[src/rtl/branch_resolve_predict_pkg.sv]
// Shared encodings for the branch resolve / predict unit: next-PC select codes,
// jump and branch type codes, and the BHT counter reset value.
package branch_resolve_predict_pkg;

   typedef enum logic [1:0] {
      PcSrc4      = 2'd0,
      PcSrcImm    = 2'd1,
      PcSrcRegImm = 2'd2,
      PcSrcEx4    = 2'd3
   } pc_src_e;

   typedef enum logic [1:0] {
      JumpNone = 2'd0,
      JumpJal  = 2'd1,
      JumpJalr = 2'd2
   } jump_e;

   typedef enum logic [2:0] {
      BranchNone = 3'd0,
      BranchBeq  = 3'd1,
      BranchBne  = 3'd2,
      BranchBlt  = 3'd3,
      BranchBge  = 3'd4
   } branch_e;

   // Weakly not-taken.
   localparam logic [1:0] BhtResetVal = 2'b01;

endpackage

[src/rtl/branch_resolve_predict_sat_counter2.sv]
// 2-bit up/down saturating counter with enable; one BHT entry.
module sat_counter2 #(
   parameter logic [1:0] ResetVal = 2'b01
) (
   input  logic       clk,
   input  logic       rst_n,
   input  logic       en_i,
   input  logic       up_i,
   output logic [1:0] cnt_o
);

   logic [1:0] cnt_d, cnt_q;

   always_comb begin
      cnt_d = cnt_q;
      if (en_i) begin
         if (up_i) begin
            if (cnt_q != 2'b11) cnt_d = cnt_q + 2'd1;
         end else begin
            if (cnt_q != 2'b00) cnt_d = cnt_q - 2'd1;
         end
      end
   end

   always_ff @(posedge clk or negedge rst_n) begin
      if (!rst_n) begin
         cnt_q <= ResetVal;
      end else begin
         cnt_q <= cnt_d;
      end
   end

   assign cnt_o = cnt_q;

endmodule

[src/rtl/branch_resolve_predict.sv]
// Resolves EX branches/jumps into a next-PC select and flush, trains a BHT of
// 2-bit counters read by ID, and counts resolved and mispredicted branches.
module branch_resolve_predict
   import branch_resolve_predict_pkg::*;
#(
   parameter int unsigned XLEN        = 32,
   parameter int unsigned BHT_ENTRIES = 16,
   parameter int unsigned IDX_LSB     = 2,
   parameter int unsigned PERF_W      = 32
) (
   input  logic              clk,
   input  logic              rst_n,
   input  logic [XLEN-1:0]   id_pc,
   output logic              id_pred_taken,
   input  logic              ex_valid,
   input  logic              ex_stall,
   input  logic [XLEN-1:0]   ex_pc,
   input  logic [1:0]        ex_jump,
   input  logic [2:0]        ex_branch,
   input  logic              ex_zero,
   input  logic              ex_neg,
   input  logic              ex_pred_taken,
   output logic [1:0]        pc_src,
   output logic              flush,
   output logic [PERF_W-1:0] perf_branches,
   output logic [PERF_W-1:0] perf_mispredicts
);

   localparam int unsigned IdxW = $clog2(BHT_ENTRIES);

   logic [IdxW-1:0]        id_idx;
   logic [IdxW-1:0]        ex_idx;
   logic [1:0]             bht_cnt [BHT_ENTRIES];
   logic [BHT_ENTRIES-1:0] bht_en;

   logic ex_go;
   logic is_jump;
   logic br_valid;
   logic br_taken;
   logic upd;

   logic [PERF_W-1:0] perf_branches_d, perf_branches_q;
   logic [PERF_W-1:0] perf_mispredicts_d, perf_mispredicts_q;

   assign id_idx = id_pc[IDX_LSB +: IdxW];
   assign ex_idx = ex_pc[IDX_LSB +: IdxW];

   // PC bits outside the index field are intentionally ignored.
   logic unused_pc;
   assign unused_pc = ^{id_pc, ex_pc};

   assign ex_go   = ex_valid && !ex_stall;
   assign is_jump = (ex_jump == JumpJal) || (ex_jump == JumpJalr);

   always_comb begin
      br_valid = 1'b1;
      br_taken = 1'b0;
      case (ex_branch)
         BranchBeq: br_taken = ex_zero;
         BranchBne: br_taken = !ex_zero;
         BranchBlt: br_taken = ex_neg;
         BranchBge: br_taken = !ex_neg;
         default:   br_valid = 1'b0;
      endcase
   end

   // Jumps take priority and never train the predictor.
   assign upd = ex_go && br_valid && !is_jump;

   always_comb begin
      pc_src = PcSrc4;
      flush  = 1'b0;
      if (ex_go) begin
         if (ex_jump == JumpJalr) begin
            pc_src = PcSrcRegImm;
            flush  = 1'b1;
         end else if (ex_jump == JumpJal) begin
            pc_src = PcSrcImm;
            flush  = 1'b1;
         end else if (br_valid && br_taken && !ex_pred_taken) begin
            pc_src = PcSrcImm;
            flush  = 1'b1;
         end else if (br_valid && !br_taken && ex_pred_taken) begin
            pc_src = PcSrcEx4;
            flush  = 1'b1;
         end
      end
   end

   for (genvar g = 0; g < BHT_ENTRIES; g++) begin : g_bht
      assign bht_en[g] = upd && (ex_idx == IdxW'(g));

      sat_counter2 #(
         .ResetVal(BhtResetVal)
      ) u_cnt (
         .clk  (clk),
         .rst_n(rst_n),
         .en_i (bht_en[g]),
         .up_i (br_taken),
         .cnt_o(bht_cnt[g])
      );
   end

   // No bypass: a same-cycle update becomes visible after the edge.
   assign id_pred_taken = bht_cnt[id_idx][1];

   always_comb begin
      perf_branches_d    = perf_branches_q;
      perf_mispredicts_d = perf_mispredicts_q;
      if (upd) begin
         if (perf_branches_q != '1) perf_branches_d = perf_branches_q + PERF_W'(1);
         if ((br_taken != ex_pred_taken) && (perf_mispredicts_q != '1)) begin
            perf_mispredicts_d = perf_mispredicts_q + PERF_W'(1);
         end
      end
   end

   always_ff @(posedge clk or negedge rst_n) begin
      if (!rst_n) begin
         perf_branches_q    <= '0;
         perf_mispredicts_q <= '0;
      end else begin
         perf_branches_q    <= perf_branches_d;
         perf_mispredicts_q <= perf_mispredicts_d;
      end
   end

   assign perf_branches    = perf_branches_q;
   assign perf_mispredicts = perf_mispredicts_q;

endmodule

[config.mk]
export PLATFORM = asap7
export DESIGN_NAME = branch_resolve_predict
export DESIGN_NICKNAME = d
export VERILOG_FILES = /design/src/rtl/branch_resolve_predict_pkg.sv /design/src/rtl/branch_resolve_predict_sat_counter2.sv /design/src/rtl/branch_resolve_predict.sv
export SDC_FILE = /design/constraint.sdc
export NUM_CORES = 1
export LEC_CHECK = 0
export ABC_CLOCK_PERIOD_IN_PS = 950
export BUFFER_PORTS_ARGS = -buffer_cell BUFx3_ASAP7_75t_R
export CAP_MARGIN = 40
export CORE_MARGIN = 3
export CORE_UTILIZATION = 50
export CORNER = WC
export CTS_CLUSTER_DIAMETER = 50
export CTS_CLUSTER_SIZE = 40
export DETAILED_ROUTE_END_ITERATION = 8
export PLACE_DENSITY = 0.78
export REMOVE_ABC_BUFFERS = 1
export SYNTH_ARGS = -nofsm -noshare
export SYNTH_HDL_FRONTEND = slang
export SYNTH_SLANG_ARGS = --single-unit
[constraint.sdc]
# times in ps, capacitances in fF
create_clock -name clk -period 950 [get_ports clk]
set_input_delay 190 -clock clk [delete_from_list [all_inputs] [get_ports clk]]
set_output_delay 190 -clock clk [all_outputs]
set_load 1 [all_outputs]
==> flow_summary.html, run 1 <==
<table>
<tr><th>Metric</th><th>Value</th></tr>
<tr><th colspan="2">Run status</th></tr>
<tr><td>Outcome</td><td>finished clean</td></tr>
<tr><th colspan="2">Logic synthesis</th></tr>
<tr><td>Synthesized area per cell</td><td>0.1403 um2</td></tr>
<tr><td>Adder-Cell Fraction of Synth Area</td><td>0.3259%</td></tr>
<tr><td>Parity-gate share of the synthesized area counting xor and xnor cells</td><td>8.582%</td></tr>
<tr><td>Number of synthesized register bits</td><td>96</td></tr>
<tr><td>Number of warning messages in the yosys log</td><td>1</td></tr>
<tr><td>Syn Std Cell Area</td><td>80.53 um2</td></tr>
<tr><td>Area fraction in and, or, nand and nor cells after synthesis</td><td>22.67%</td></tr>
<tr><td>Number of distinct standard cells referenced by the synthesized netlist</td><td>25</td></tr>
<tr><td>Synthesized netlist cell count</td><td>574</td></tr>
<tr><td>Share of synthesized area occupied by flip-flops and latches</td><td>45.19%</td></tr>
<tr><td>Cells taking the most area after synthesis</td><td>DFFASRHQNx1_ASAP7_75t_R (45%), XNOR2x2_ASAP7_75t_R (8.0%), INVx1_ASAP7_75t_R (5.2%)</td></tr>
<tr><td>Combinational family with the most area after synthesis</td><td>simple AND/OR/NAND/NOR gates</td></tr>
<tr><td>Post-synthesis compound-gate area fraction</td><td>16.42%</td></tr>
<tr><td>Portion of synthesized cell area occupied by the leading cell type</td><td>45.19%</td></tr>
<tr><td>Post-synth ARST share</td><td>100.0%</td></tr>
<tr><td>Top flip-flop cell by instance count after synthesis</td><td>DFFASRHQNx1_ASAP7_75t_R</td></tr>
<tr><td>Cell type with the highest aggregate area in the netlist</td><td>DFFASRHQNx1_ASAP7_75t_R</td></tr>
<tr><th colspan="2">CTS</th></tr>
<tr><td>Number of buffers added by the clock tree synthesis step</td><td>9</td></tr>
<tr><td>Clock buffer depth</td><td>2</td></tr>
<tr><td>Clock Pin Slew Worst Setup and Hold Paths</td><td>44 ps</td></tr>
<tr><td>Latest clock arrival within the worst-skew pair</td><td>98 ps</td></tr>
<tr><td>Post-CTS setup buffer count</td><td>0</td></tr>
<tr><td>Number of buffers added to fix hold violations after cts</td><td>0</td></tr>
<tr><td>H-tree level count</td><td>3</td></tr>
<tr><td># clock sinks</td><td>96</td></tr>
<tr><td>Number of instances resized during post-cts repair</td><td>0</td></tr>
<tr><td>TritonCTS clock tree</td><td>built</td></tr>
<tr><td>Buffer type at the clock tree root</td><td>BUFx4_ASAP7_75t_R</td></tr>
<tr><th colspan="2">Pwr</th></tr>
<tr><td>Switching portion of total power</td><td>33.41%</td></tr>
<tr><td>Int Pwr</td><td>0.1252 mW</td></tr>
<tr><td>Peak supply drop</td><td>0.7879 mV</td></tr>
<tr><td>Power per cell area</td><td>1980 nW/um2</td></tr>
<tr><td>Relative contribution of the clock network to total power</td><td>26.2%</td></tr>
<tr><td>Power share of the combinational group</td><td>23.5%</td></tr>
<tr><td>Switching power</td><td>0.06334 mW</td></tr>
<tr><td>Part of the total power dissipated in sequential elements</td><td>50.2%</td></tr>
<tr><td>Total power of the final layout</td><td>0.1896 mW</td></tr>
<tr><td>Leakage</td><td>1043 nW</td></tr>
<tr><th colspan="2">Die</th></tr>
<tr><td>Total core area</td><td>156.9 um2</td></tr>
<tr><td>Die area</td><td>349.3 um2</td></tr>
<tr><td>Top-level I/O count</td><td>144</td></tr>
<tr><td>Die width</td><td>18.69 um</td></tr>
<tr><td>Core Rows</td><td>46</td></tr>
<tr><td>Height of the die</td><td>18.69 um</td></tr>
<tr><td>Initial cell density of the core</td><td>51.31%</td></tr>
<tr><th colspan="2">Worst setup path</th></tr>
<tr><td>Critical path type</td><td>in -&gt; out</td></tr>
<tr><td>CP cell instances</td><td>BUFx3, INVx1, OR4x1, OA211x2, AND3x1, OR2x2, MAJx2, AND2x2, BUFx3</td></tr>
<tr><td>Crit path max-delay family</td><td>simple AND/OR/NAND/NOR gates</td></tr>
<tr><td>Depth of the most critical reg-to-reg path</td><td>8</td></tr>
<tr><td>Critical Path AT</td><td>538 ps</td></tr>
<tr><td>Buffer and inverter count on the worst path</td><td>3</td></tr>
<tr><td>Nature of the critical path startpoint</td><td>primary input</td></tr>
<tr><td>Critical Path Slowest Stage Cell</td><td>OA211x2_ASAP7_75t_R</td></tr>
<tr><td>Startpoint of the most critical register-to-register path</td><td>perf_mispredicts[1]</td></tr>
<tr><td>Start point of the critical path</td><td>ex_branch[1]</td></tr>
<tr><td>Worst EP required</td><td>760 ps</td></tr>
<tr><td>End point of the critical path</td><td>pc_src[0]</td></tr>
<tr><td>Max Fanout on Critical Path</td><td>4</td></tr>
<tr><td>Sort of element at the end of the critical path</td><td>output pin</td></tr>
<tr><td>Crit path depth</td><td>9</td></tr>
<tr><td>Most frequent cell on the critical path</td><td>BUFx3_ASAP7_75t_R</td></tr>
<tr><td>Slack of the worst reg-to-reg path</td><td>255 ps</td></tr>
<tr><td>Max stage delay on crit path</td><td>70 ps</td></tr>
<tr><td>Worst r2r dst</td><td>perf_mispredicts[30]</td></tr>
<tr><th colspan="2">Timing</th></tr>
<tr><td>Final number of hold-violating endpoints</td><td>0</td></tr>
<tr><td>Setup repair after global routing missed its margin</td><td>false</td></tr>
<tr><td>Fin Setup TNS</td><td>0 ps</td></tr>
<tr><td>Portion of the clock cycle consumed by the worst path in the final layout</td><td>76.66%</td></tr>
<tr><td>Pins Over Slew Limit</td><td>0</td></tr>
<tr><td>Setup Skew</td><td>7.858 ps</td></tr>
<tr><td>Tightest Pin Transition</td><td>253.6 ps</td></tr>
<tr><td>Tightest slew margin relative to the limit</td><td>20.74%</td></tr>
<tr><td>Post-layout min period</td><td>728.3 ps</td></tr>
<tr><td>Maximum operating frequency</td><td>1373 MHz</td></tr>
<tr><td>Number of setup violations in the final report</td><td>0</td></tr>
<tr><th colspan="2">Detailed routing</th></tr>
<tr><td>Routed Wire Length</td><td>1712 um</td></tr>
<tr><td>Count of nets left with antenna violations after detail routing</td><td>0</td></tr>
<tr><td>Routed wire length on M4</td><td>246 um</td></tr>
<tr><td>Starting DRC count in detailed routing</td><td>134</td></tr>
<tr><td>Residual DRC</td><td>0</td></tr>
<tr><td>Avg Vias per Cell</td><td>6.778</td></tr>
<tr><td>Wire per inst</td><td>2.014 um</td></tr>
<tr><td>Wire length on M3</td><td>825 um</td></tr>
<tr><td>Routed vias</td><td>5761</td></tr>
<tr><td>M2 routed wirelength after detailed routing</td><td>568 um</td></tr>
<tr><td>Drt first pass iters</td><td>3</td></tr>
<tr><th colspan="2">Global routing</th></tr>
<tr><td>Via count of the first global-routing pass</td><td>5513</td></tr>
<tr><td>First-pass GRT wire length</td><td>2701 um</td></tr>
<tr><td>Aggregate global routing overflow</td><td>0</td></tr>
<tr><td>Largest net degree at the start of global routing</td><td>61</td></tr>
<tr><td>Total routing usage reported by global routing</td><td>5.950%</td></tr>
<tr><th colspan="2">Placed design</th></tr>
<tr><td>DPL Wire Length</td><td>1336 um</td></tr>
<tr><td>Placer Congestion</td><td>0.5555</td></tr>
<tr><td>Port bufs</td><td>87</td></tr>
<tr><th colspan="2">Flow run</th></tr>
<tr><td>Max-cap viol count</td><td>0</td></tr>
<tr><th colspan="2">Finish</th></tr>
<tr><td>Diode count</td><td>0</td></tr>
<tr><td>Utilization after layout</td><td>61.01%</td></tr>
<tr><td>Area occupied by multi-input gates</td><td>38.65 um2</td></tr>
<tr><td>Filler instances</td><td>842</td></tr>
<tr><td>Highest-count cells in the layout ignoring fill and taps</td><td>INVx1_ASAP7_75t_R (96), DFFASRHQNx1_ASAP7_75t_R (96), TIEHIx1_ASAP7_75t_R (96)</td></tr>
<tr><td>Share of final-layout standard cells stronger than drive strength 1</td><td>30.74%</td></tr>
<tr><td>Sequential standard cell area</td><td>36.39 um2</td></tr>
<tr><td>Total number of nets in the final design</td><td>829</td></tr>
<tr><td>Layout-stage area growth over the synthesis result</td><td>18.90%</td></tr>
<tr><th colspan="2">Hold path</th></tr>
<tr><td>Min-delay worst type</td><td>reg -&gt; reg</td></tr>
</table>
cell usage after synthesis (8+ instances only):
master	number
NOR2x1_ASAP7_75t_R	40
OA21x2_ASAP7_75t_R	23
OR4x1_ASAP7_75t_R	28
DFFASRHQNx1_ASAP7_75t_R	96
AND3x1_ASAP7_75t_R	8
NAND2x1_ASAP7_75t_R	27
BUFx2_ASAP7_75t_R	17
AND2x2_ASAP7_75t_R	32
AOI21x1_ASAP7_75t_R	15
OA211x2_ASAP7_75t_R	18
OR3x1_ASAP7_75t_R	36
AO21x1_ASAP7_75t_R	34
INVx1_ASAP7_75t_R	96
OR5x1_ASAP7_75t_R	8
XNOR2x2_ASAP7_75t_R	40
OAI21x1_ASAP7_75t_R	26
OR2x2_ASAP7_75t_R	10
layout make-up:
| class | instances | share of cell area [%] |
|---|---|---|
| multi-input cells | 364 | 40.37 |
| flip-flops and latches | 96 | 38.01 |
| repair buffers | 90 | 8.253 |
| inverters | 96 | 4.386 |
| tie cells | 96 | 4.386 |
| well taps | 92 | 2.802 |
| clock buffers | 10 | 1.035 |
| clock inverters | 6 | 0.7614 |
worst min-delay path by stage:
stage,from,endpoint,depth (start not counted)
2_1_floorplan,perf_mispredicts[31],perf_mispredicts[31],1
3_3_place_gp,perf_branches[31],perf_branches[31],1
3_5_place_dp,perf_mispredicts[31],perf_mispredicts[31],1
4_1_cts,perf_mispredicts[31],perf_mispredicts[31],1
5_1_grt,g_bht[12].u_cnt.cnt_o[0],g_bht[12].u_cnt.cnt_o[1],1
6_report,g_bht[5].u_cnt.cnt_o[0],g_bht[5].u_cnt.cnt_o[1],1
power by group through the flow:
stage / Clock, mW / Sequential (mW) / Combinational [mW]
final: 0.0497 / 0.0952 / 0.0446
after global routing: 0.0532 / 0.0959 / 0.0476
after CTS: 0.0504 / 0.0952 / 0.0453
after detailed placement: 0 / 0.0977 / 0.0451
after global placement: 0 / 0.0973 / 0.0443
after floorplan: 0 / 0.0962 / 0.0271
logic make-up after synthesis:
logic type / after synthesis
adders and majority gates: 2
xor gates and xnor gates: 43
other: 1
DFF: 96
buffers and inverters: 113
AOI/OAI and AO/OA: 123
and+or+nand+nor: 196
sequential cells by signal, summed over array words and instances, names as in the netlist:
register and cells:
g_bht.u_cnt.cnt_o 32, perf_branches 32, perf_mispredicts 32
metrics by stage:
| step | cells | hold slack (ps) | instance area [um2] | worst slack (ps) |
|---|---|---|---|---|
| final | 850 | 86.03 | 95.75 | 221.7 |
| after global routing | 850 | 89.18 | 95.75 | 214.1 |
| after CTS | 850 | 86.60 | 95.75 | 222.4 |
| after detailed placement | 834 | 87.22 | 94.03 | 201.6 |
| after global placement | 834 | 87.13 | 94.03 | 208.8 |
| after floorplan | 652 | 82.17 | 83.44 | 129.3 |
routing by layer:
metal,GRT usage [%],share of wire (%),up-vias
M7,0,0,-
M6,0,0,0
M5,1.986,4.1,0
M4,3.844,14,56
M3,11.91,48,331
M2,11.38,33,3212
M1,-,-,2162
worst reg2reg max path, stage delays in order, from the launching register on:
cell and delay, ps:
DFFASRHQNx1_ASAP7_75t_R 126, OR4x1_ASAP7_75t_R 96, OR4x1_ASAP7_75t_R 94, OR2x2_ASAP7_75t_R 57, NOR2x1_ASAP7_75t_R 17, OR3x1_ASAP7_75t_R 94, BUFx2_ASAP7_75t_R 96, OR5x1_ASAP7_75t_R 55
OA21x2_ASAP7_75t_R 32
No activity file was read; power rests on OpenSTA's default activity.
==> inputs of run 2 (changes only) <==
ABC_CLOCK_PERIOD_IN_PS = 700   (was 950)
clock period = 700 ps   (was 950 ps; I/O delays follow)
==> run 2 against run 1 <==
  * Combinational power grew 35%
  * Global-route usage is essentially flat
  * First-iteration DRC count shrank 13%
  * Critical endpoint unchanged
  * Clock skew shrank 0.40 ps
  * Sequential power grew 36%
  * Non-clock buffer count grew 3
  * Worst setup slack lost 150 ps
==> flow_summary.html, run 2 (synthesis results as in run 1) <==
<table>
<tr><th>Metric</th><th>Value</th></tr>
<tr><th colspan="2">Run status</th></tr>
<tr><td>Outcome</td><td>finished clean (unchanged)</td></tr>
<tr><th colspan="2">Detailed routing</th></tr>
<tr><td>M2 routed wirelength after detailed routing</td><td>568 um (unchanged)</td></tr>
<tr><td>Count of nets left with antenna violations after detail routing</td><td>0 (unchanged)</td></tr>
<tr><td>Drt first pass iters</td><td>3 (unchanged)</td></tr>
<tr><td>Residual DRC</td><td>0 (unchanged)</td></tr>
<tr><td>Wire per inst</td><td>1.982 um (was 2.014 um)</td></tr>
<tr><td>Wire length on M3</td><td>803 um (was 825 um)</td></tr>
<tr><td>Routed vias</td><td>5626 (was 5761)</td></tr>
<tr><td>Routed Wire Length</td><td>1691 um (was 1712 um)</td></tr>
<tr><td>Avg Vias per Cell</td><td>6.596 (was 6.778)</td></tr>
<tr><td>Starting DRC count in detailed routing</td><td>117 (was 134)</td></tr>
<tr><td>Routed wire length on M4</td><td>251 um (was 246 um)</td></tr>
<tr><th colspan="2">Placed design</th></tr>
<tr><td>DPL Wire Length</td><td>1332 um (was 1336 um)</td></tr>
<tr><td>Post-place instance area</td><td>94.20 um2 (was 94.03 um2)</td></tr>
<tr><td>Instance count after placement with tap cells included</td><td>837 (was 834)</td></tr>
<tr><td>Port bufs</td><td>87 (unchanged)</td></tr>
<tr><td>Setup Slack @ Placement</td><td>75.68 ps (was 201.6 ps)</td></tr>
<tr><td>Placer Congestion</td><td>0.5573 (was 0.5555)</td></tr>
<tr><th colspan="2">Die</th></tr>
<tr><td>Top-level I/O count</td><td>144 (unchanged)</td></tr>
<tr><td>Initial cell density of the core</td><td>51.31% (unchanged)</td></tr>
<tr><td>Total core area</td><td>156.9 um2 (unchanged)</td></tr>
<tr><td>Die area</td><td>349.3 um2 (unchanged)</td></tr>
<tr><td>Height of the die</td><td>18.69 um (unchanged)</td></tr>
<tr><td>Core Rows</td><td>46 (unchanged)</td></tr>
<tr><td>Die width</td><td>18.69 um (unchanged)</td></tr>
<tr><th colspan="2">Timing</th></tr>
<tr><td>Setup WS post-layout</td><td>73.25 ps (was 221.7 ps)</td></tr>
<tr><td>Post-layout min period</td><td>626.7 ps</td></tr>
<tr><td>Tightest Pin Transition</td><td>256.5 ps (was 253.6 ps)</td></tr>
<tr><td>Portion of the clock cycle consumed by the worst path in the final layout</td><td>89.54%</td></tr>
<tr><td>Maximum operating frequency</td><td>1596 MHz</td></tr>
<tr><td>Final number of hold-violating endpoints</td><td>0 (unchanged)</td></tr>
<tr><td>Pins Over Slew Limit</td><td>0 (unchanged)</td></tr>
<tr><td>Setup repair after global routing missed its margin</td><td>false (unchanged)</td></tr>
<tr><td>Number of setup violations in the final report</td><td>0 (unchanged)</td></tr>
<tr><td>Tightest slew margin relative to the limit</td><td>19.83% (was 20.74%)</td></tr>
<tr><td>Setup Skew</td><td>7.462 ps (was 7.858 ps)</td></tr>
<tr><th colspan="2">Global routing</th></tr>
<tr><td>Via count of the first global-routing pass</td><td>5374 (was 5513)</td></tr>
<tr><td>Aggregate global routing overflow</td><td>0 (unchanged)</td></tr>
<tr><td>Total routing usage reported by global routing</td><td>5.909% (was 5.950%)</td></tr>
<tr><td>Largest net degree at the start of global routing</td><td>61 (unchanged)</td></tr>
<tr><td>First-pass GRT wire length</td><td>2686 um (was 2701 um)</td></tr>
<tr><th colspan="2">Pwr</th></tr>
<tr><td>Leakage</td><td>1052 nW (was 1043 nW)</td></tr>
<tr><td>Power per cell area</td><td>2755 nW/um2 (was 1980 nW/um2)</td></tr>
<tr><td>Total power of the final layout</td><td>0.2650 mW (was 0.1896 mW)</td></tr>
<tr><td>Peak supply drop</td><td>1.115 mV (was 0.7879 mV)</td></tr>
<tr><th colspan="2">Finish</th></tr>
<tr><td>Summed area of non-filler cells in the final layout</td><td>96.21 um2 (was 95.75 um2)</td></tr>
<tr><td>Total number of nets in the final design</td><td>832 (was 829)</td></tr>
<tr><td>Highest-count cells in the layout ignoring fill and taps</td><td>INVx1_ASAP7_75t_R (96), DFFASRHQNx1_ASAP7_75t_R (96), TIEHIx1_ASAP7_75t_R (96) (unchanged)</td></tr>
<tr><td>Utilization after layout</td><td>61.31% (was 61.01%)</td></tr>
<tr><td>Non-filler cells in the finished layout</td><td>853 (was 850)</td></tr>
<tr><td>Share of final-layout standard cells stronger than drive strength 1</td><td>31.01% (was 30.74%)</td></tr>
<tr><td>Diode count</td><td>0 (unchanged)</td></tr>
<tr><td>Layout-stage area growth over the synthesis result</td><td>19.48% (was 18.90%)</td></tr>
<tr><th colspan="2">CTS</th></tr>
<tr><td>Post-CTS setup buffer count</td><td>0 (unchanged)</td></tr>
<tr><td>Number of instances resized during post-cts repair</td><td>0 (unchanged)</td></tr>
<tr><td>Buffer type at the clock tree root</td><td>BUFx4_ASAP7_75t_R (unchanged)</td></tr>
<tr><td>H-tree level count</td><td>3 (unchanged)</td></tr>
<tr><td>Clock buffer depth</td><td>2 (unchanged)</td></tr>
<tr><td>Clock Pin Slew Worst Setup and Hold Paths</td><td>43 ps (was 44 ps)</td></tr>
<tr><td>Number of buffers added by the clock tree synthesis step</td><td>9 (unchanged)</td></tr>
<tr><td>Number of buffers added to fix hold violations after cts</td><td>0 (unchanged)</td></tr>
<tr><td># clock sinks</td><td>96 (unchanged)</td></tr>
<tr><td>TritonCTS clock tree</td><td>built (unchanged)</td></tr>
<tr><td>Latest clock arrival within the worst-skew pair</td><td>97 ps (was 98 ps)</td></tr>
<tr><th colspan="2">Worst setup path</th></tr>
<tr><td>Sort of element at the end of the critical path</td><td>output pin (unchanged)</td></tr>
<tr><td>Critical Path AT</td><td>487 ps (was 538 ps)</td></tr>
<tr><td>Worst EP required</td><td>560 ps (was 760 ps)</td></tr>
<tr><td>Max Fanout on Critical Path</td><td>4 (unchanged)</td></tr>
<tr><td>Critical path type</td><td>in -&gt; out (unchanged)</td></tr>
<tr><td>Nature of the critical path startpoint</td><td>primary input (unchanged)</td></tr>
<tr><td>Slack of the worst reg-to-reg path</td><td>81 ps (was 255 ps)</td></tr>
<tr><th colspan="2">Flow run</th></tr>
<tr><td>Max-cap viol count</td><td>0 (unchanged)</td></tr>
<tr><th colspan="2">Hold path</th></tr>
<tr><td>Min-delay worst type</td><td>in -&gt; async (was reg -&gt; reg)</td></tr>
</table>
==> run 2: cell types whose count changed in the layout (fill, tap and decap cells not counted), sizes merged <==
cell,previous run,this run
INV,101,99
BUF,100,105
==> run 2: worst max-delay path, cell delays in order <==
cell and delay (ps):
BUFx3_ASAP7_75t_R 24, INVx1_ASAP7_75t_R 18, OR4x1_ASAP7_75t_R 57, OA211x2_ASAP7_75t_R 70, AND3x1_ASAP7_75t_R 37, OR2x2_ASAP7_75t_R 40
MAJx2_ASAP7_75t_R 42, AND2x2_ASAP7_75t_R 29, BUFx3_ASAP7_75t_R 28
==> run 2: metal layers <==
| layer | track usage [%] | vias up | part of all wire (%) |
|---|---|---|---|
| M1 | - | 2168 | - |
| M2 | 11.59 | 3101 | 34 |
| M6 | 0 | 0 | 0 |
| M4 | 4.170 | 55 | 15 |
| M7 | 0 | - | 0 |
| M3 | 11.33 | 302 | 47 |
| M5 | 1.952 | 0 | 4.0 |
==> run 2: area by class of cell <==
cell class,count,area [um2]
Fill cell,815,60.73
Multi-Input combinational cell,364,38.65
Clock inverter,4,0.6415
Tap cell,92,2.683
Sequential cell,96,36.39
Tie cell,96,4.199
Clock buffer,12,1.371
Inverter,96,4.199
Timing Repair Buffer,93,8.077
==> run 2: final timing paths <==
kind	from	to	cells past startpoint
max in group asynchronous	rst_n	perf_mispredicts[10]	2
worst max-delay path	ex_branch[1]	pc_src[0]	9
worst max register to register	perf_branches[8]	perf_branches[29]	7
min in group clk	g_bht[15].u_cnt.cnt_o[0]	g_bht[15].u_cnt.cnt_o[1]	1
worst min-delay path	rst_n	g_bht[11].u_cnt.cnt_o[1]	1
worst min register to register	g_bht[15].u_cnt.cnt_o[0]	g_bht[15].u_cnt.cnt_o[1]	1
==> run 2: where the power goes <==
group	internal (mW)	switching, mW
Sequential	0.116	0.0125
Combinational	0.0306	0.0290
Clock	0.0309	0.0445
==> run 2: stage by stage <==
step / hold WS, ps / TNS (ps)
finish: 69.66 / 0
global placement: 86.96 / 0
detailed placement: 88.01 / 0
CTS: 74.99 / 0
floorplan: 82.17 / -934.4
global route: 72.10 / 0
==> inputs of run 3 (changes only) <==
ABC_CLOCK_PERIOD_IN_PS = unset   (was 700)
GPL_TIMING_DRIVEN = 0   (was unset)
==> run 3 against run 2 <==
  * Power decreased by 0.87%
  * Register-to-register slack got worse by 31 ps
  * Combinational power is 2% higher
  * Flip-flop and latch count unchanged
  * Global-route usage barely moved
  * Critical path type unchanged
  * Largest cell class unchanged
  * Largest power group unchanged
==> flow_summary.html, run 3 (synthesis results as in run 1) <==
<table>
<tr><th>Metric</th><th>Value</th></tr>
<tr><th colspan="2">Run status</th></tr>
<tr><td>Outcome</td><td>finished clean (unchanged)</td></tr>
<tr><th colspan="2">Timing</th></tr>
<tr><td>Pins Over Slew Limit</td><td>0 (unchanged)</td></tr>
<tr><td>Setup repair after global routing missed its margin</td><td>false (unchanged)</td></tr>
<tr><td>Tightest Pin Transition</td><td>144.4 ps (was 256.5 ps)</td></tr>
<tr><td>Maximum operating frequency</td><td>1472 MHz (was 1596 MHz)</td></tr>
<tr><td>Final number of hold-violating endpoints</td><td>0 (unchanged)</td></tr>
<tr><td>Number of setup violations in the final report</td><td>0 (unchanged)</td></tr>
<tr><td>Setup WS post-layout</td><td>20.80 ps (was 73.25 ps)</td></tr>
<tr><td>Tightest slew margin relative to the limit</td><td>54.88% (was 19.83%)</td></tr>
<tr><td>Portion of the clock cycle consumed by the worst path in the final layout</td><td>97.03% (was 89.54%)</td></tr>
<tr><td>Setup Skew</td><td>6.720 ps (was 7.462 ps)</td></tr>
<tr><td>Post-layout min period</td><td>679.2 ps (was 626.7 ps)</td></tr>
<tr><th colspan="2">CTS</th></tr>
<tr><td>Number of buffers added to fix hold violations after cts</td><td>0 (unchanged)</td></tr>
<tr><td>Clock Pin Slew Worst Setup and Hold Paths</td><td>42 ps (was 43 ps)</td></tr>
<tr><td>Number of buffers added by the clock tree synthesis step</td><td>9 (unchanged)</td></tr>
<tr><td>Buffer type at the clock tree root</td><td>BUFx4_ASAP7_75t_R (unchanged)</td></tr>
<tr><td>H-tree level count</td><td>3 (unchanged)</td></tr>
<tr><td># clock sinks</td><td>96 (unchanged)</td></tr>
<tr><td>TritonCTS clock tree</td><td>built (unchanged)</td></tr>
<tr><td>Post-CTS setup buffer count</td><td>0 (unchanged)</td></tr>
<tr><td>Clock buffer depth</td><td>2 (unchanged)</td></tr>
<tr><td>Latest clock arrival within the worst-skew pair</td><td>96 ps (was 97 ps)</td></tr>
<tr><td>Number of instances resized during post-cts repair</td><td>0 (unchanged)</td></tr>
<tr><th colspan="2">Detailed routing</th></tr>
<tr><td>Avg Vias per Cell</td><td>6.704 (was 6.596)</td></tr>
<tr><td>Wire length on M3</td><td>801 um (was 803 um)</td></tr>
<tr><td>Drt first pass iters</td><td>4 (was 3)</td></tr>
<tr><td>M2 routed wirelength after detailed routing</td><td>564 um (was 568 um)</td></tr>
<tr><td>Count of nets left with antenna violations after detail routing</td><td>0 (unchanged)</td></tr>
<tr><td>Routed wire length on M4</td><td>252 um (was 251 um)</td></tr>
<tr><td>Routed vias</td><td>5712 (was 5626)</td></tr>
<tr><td>Residual DRC</td><td>0 (unchanged)</td></tr>
<tr><td>Wire per inst</td><td>1.967 um (was 1.982 um)</td></tr>
<tr><td>Starting DRC count in detailed routing</td><td>116 (was 117)</td></tr>
<tr><td>Routed Wire Length</td><td>1676 um (was 1691 um)</td></tr>
<tr><th colspan="2">Die</th></tr>
<tr><td>Die width</td><td>18.69 um (unchanged)</td></tr>
<tr><td>Total core area</td><td>156.9 um2 (unchanged)</td></tr>
<tr><td>Die area</td><td>349.3 um2 (unchanged)</td></tr>
<tr><td>Initial cell density of the core</td><td>51.31% (unchanged)</td></tr>
<tr><td>Core Rows</td><td>46 (unchanged)</td></tr>
<tr><td>Height of the die</td><td>18.69 um (unchanged)</td></tr>
<tr><td>Top-level I/O count</td><td>144 (unchanged)</td></tr>
<tr><th colspan="2">Global routing</th></tr>
<tr><td>First-pass GRT wire length</td><td>2680 um (was 2686 um)</td></tr>
<tr><td>Aggregate global routing overflow</td><td>0 (unchanged)</td></tr>
<tr><td>Largest net degree at the start of global routing</td><td>36 (was 61)</td></tr>
<tr><td>Total routing usage reported by global routing</td><td>5.908% (was 5.909%)</td></tr>
<tr><td>Via count of the first global-routing pass</td><td>5395 (was 5374)</td></tr>
<tr><th colspan="2">Finish</th></tr>
<tr><td>Sequential standard cell area</td><td>36.39 um2 (unchanged)</td></tr>
<tr><td>Utilization after layout</td><td>61.69% (was 61.31%)</td></tr>
<tr><td>Layout-stage area growth over the synthesis result</td><td>20.23% (was 19.48%)</td></tr>
<tr><td>Filler instances</td><td>837 (was 815)</td></tr>
<tr><td>Total number of nets in the final design</td><td>832 (unchanged)</td></tr>
<tr><td>Area occupied by multi-input gates</td><td>38.65 um2 (unchanged)</td></tr>
<tr><td>Highest-count cells in the layout ignoring fill and taps</td><td>INVx1_ASAP7_75t_R (96), DFFASRHQNx1_ASAP7_75t_R (96), TIEHIx1_ASAP7_75t_R (96) (unchanged)</td></tr>
<tr><td>Share of final-layout standard cells stronger than drive strength 1</td><td>30.92% (was 31.01%)</td></tr>
<tr><td>Diode count</td><td>0 (unchanged)</td></tr>
<tr><th colspan="2">Worst setup path</th></tr>
<tr><td>Depth of the most critical reg-to-reg path</td><td>7 (unchanged)</td></tr>
<tr><td>Nature of the critical path startpoint</td><td>primary input (unchanged)</td></tr>
<tr><td>Startpoint of the most critical register-to-register path</td><td>perf_branches[8] (unchanged)</td></tr>
<tr><td>Critical path type</td><td>in -&gt; out (unchanged)</td></tr>
<tr><td>Worst EP required</td><td>560 ps (about the same)</td></tr>
<tr><td>Max Fanout on Critical Path</td><td>22 (was 4)</td></tr>
<tr><td>Worst r2r dst</td><td>perf_branches[29] (unchanged)</td></tr>
<tr><td>Critical Path AT</td><td>539 ps (was 487 ps)</td></tr>
<tr><td>Slack of the worst reg-to-reg path</td><td>50 ps (was 81 ps)</td></tr>
<tr><td>Sort of element at the end of the critical path</td><td>output pin (unchanged)</td></tr>
<tr><th colspan="2">Pwr</th></tr>
<tr><td>Peak supply drop</td><td>1.146 mV (was 1.115 mV)</td></tr>
<tr><td>Switching power</td><td>0.08355 mW (was 0.08602 mW)</td></tr>
<tr><td>Power per cell area</td><td>2714 nW/um2 (was 2755 nW/um2)</td></tr>
<tr><td>Switching portion of total power</td><td>31.80% (was 32.46%)</td></tr>
<tr><td>Power share of the combinational group</td><td>23.5% (was 22.8%)</td></tr>
<tr><td>Part of the total power dissipated in sequential elements</td><td>49.2% (was 48.7%)</td></tr>
<tr><td>Total power of the final layout</td><td>0.2627 mW (was 0.2650 mW)</td></tr>
<tr><td>Leakage</td><td>1076 nW (was 1052 nW)</td></tr>
<tr><td>Relative contribution of the clock network to total power</td><td>27.3% (was 28.5%)</td></tr>
<tr><td>Int Pwr</td><td>0.1781 mW (was 0.1780 mW)</td></tr>
<tr><th colspan="2">Placed design</th></tr>
<tr><td>Setup Slack @ Placement</td><td>1.438 ps (was 75.68 ps)</td></tr>
<tr><td>DPL Wire Length</td><td>1346 um (was 1332 um)</td></tr>
<tr><td>Port bufs</td><td>87 (unchanged)</td></tr>
<tr><td>Placer Congestion</td><td>0.5651 (was 0.5573)</td></tr>
<tr><th colspan="2">Hold path</th></tr>
<tr><td>Min-delay worst type</td><td>in -&gt; async (unchanged)</td></tr>
<tr><th colspan="2">Flow run</th></tr>
<tr><td>Max-cap viol count</td><td>0 (unchanged)</td></tr>
</table>
## run 3: cell type report
cell class                 count  area share, %
tie                           96          4.337
clock inverter                 4         0.3313
clock buffer                  11          1.370
tap                           92          2.771
timing repair buffer          93          9.337
inverter                      96          4.337
sequential                    96          37.59
multi-input combinational    364          39.92
## run 3: per-stage QoR
step / hold WS (ps) / cells / TNS [ps] / cell area (um2)
after global routing: 39.18 / 852 / 0 / 96.81
after detailed placement: 88.19 / 837 / 0 / 95.16
after global placement: 86.85 / 831 / -3277 / 93.73
after CTS: 44.09 / 852 / 0 / 96.81
final: 46.74 / 852 / 0 / 96.81
after floorplan: 82.17 / 652 / -934.4 / 83.44
## run 3: worst max-delay path by stage
stage	slack, ps	startpoint	depth (start not counted)	to
floorplan	-71	ex_branch[1]	7	perf_mispredicts[5]
global placement	-160	ex_branch[1]	8	perf_mispredicts[2]
detailed placement	1	ex_branch[1]	9	perf_mispredicts[11]
CTS	22	ex_branch[1]	9	pc_src[0]
global route	8	ex_branch[1]	9	pc_src[0]
finish	21	ex_branch[1]	9	pc_src[0]
## run 3: power groups by stage
| stage | Combinational, mW | Sequential [mW] | Clock (mW) |
|---|---|---|---|
| after detailed placement | 0.0626 | 0.132 | 0 |
| after floorplan | 0.0366 | 0.131 | 0 |
| after global routing | 0.0659 | 0.130 | 0.0769 |
| after global placement | 0.0596 | 0.132 | 0 |
| final | 0.0619 | 0.129 | 0.0717 |
| after CTS | 0.0627 | 0.129 | 0.0727 |
## run 3: metal layers
metal / global-route usage, % / share of wire, %
M4: 4.644 / 15
M7: 0 / 0
M5: 1.536 / 3.5
M6: 0 / 0
M2: 11.32 / 34
M3: 11.50 / 48
## run 3: critical path, stage by stage
cell and delay [ps]:
BUFx3_ASAP7_75t_R 24, INVx1_ASAP7_75t_R 19, OR4x1_ASAP7_75t_R 58, OA211x2_ASAP7_75t_R 104, AND3x1_ASAP7_75t_R 50, OR2x2_ASAP7_75t_R 41
MAJx2_ASAP7_75t_R 43, AND2x2_ASAP7_75t_R 30, BUFx3_ASAP7_75t_R 28
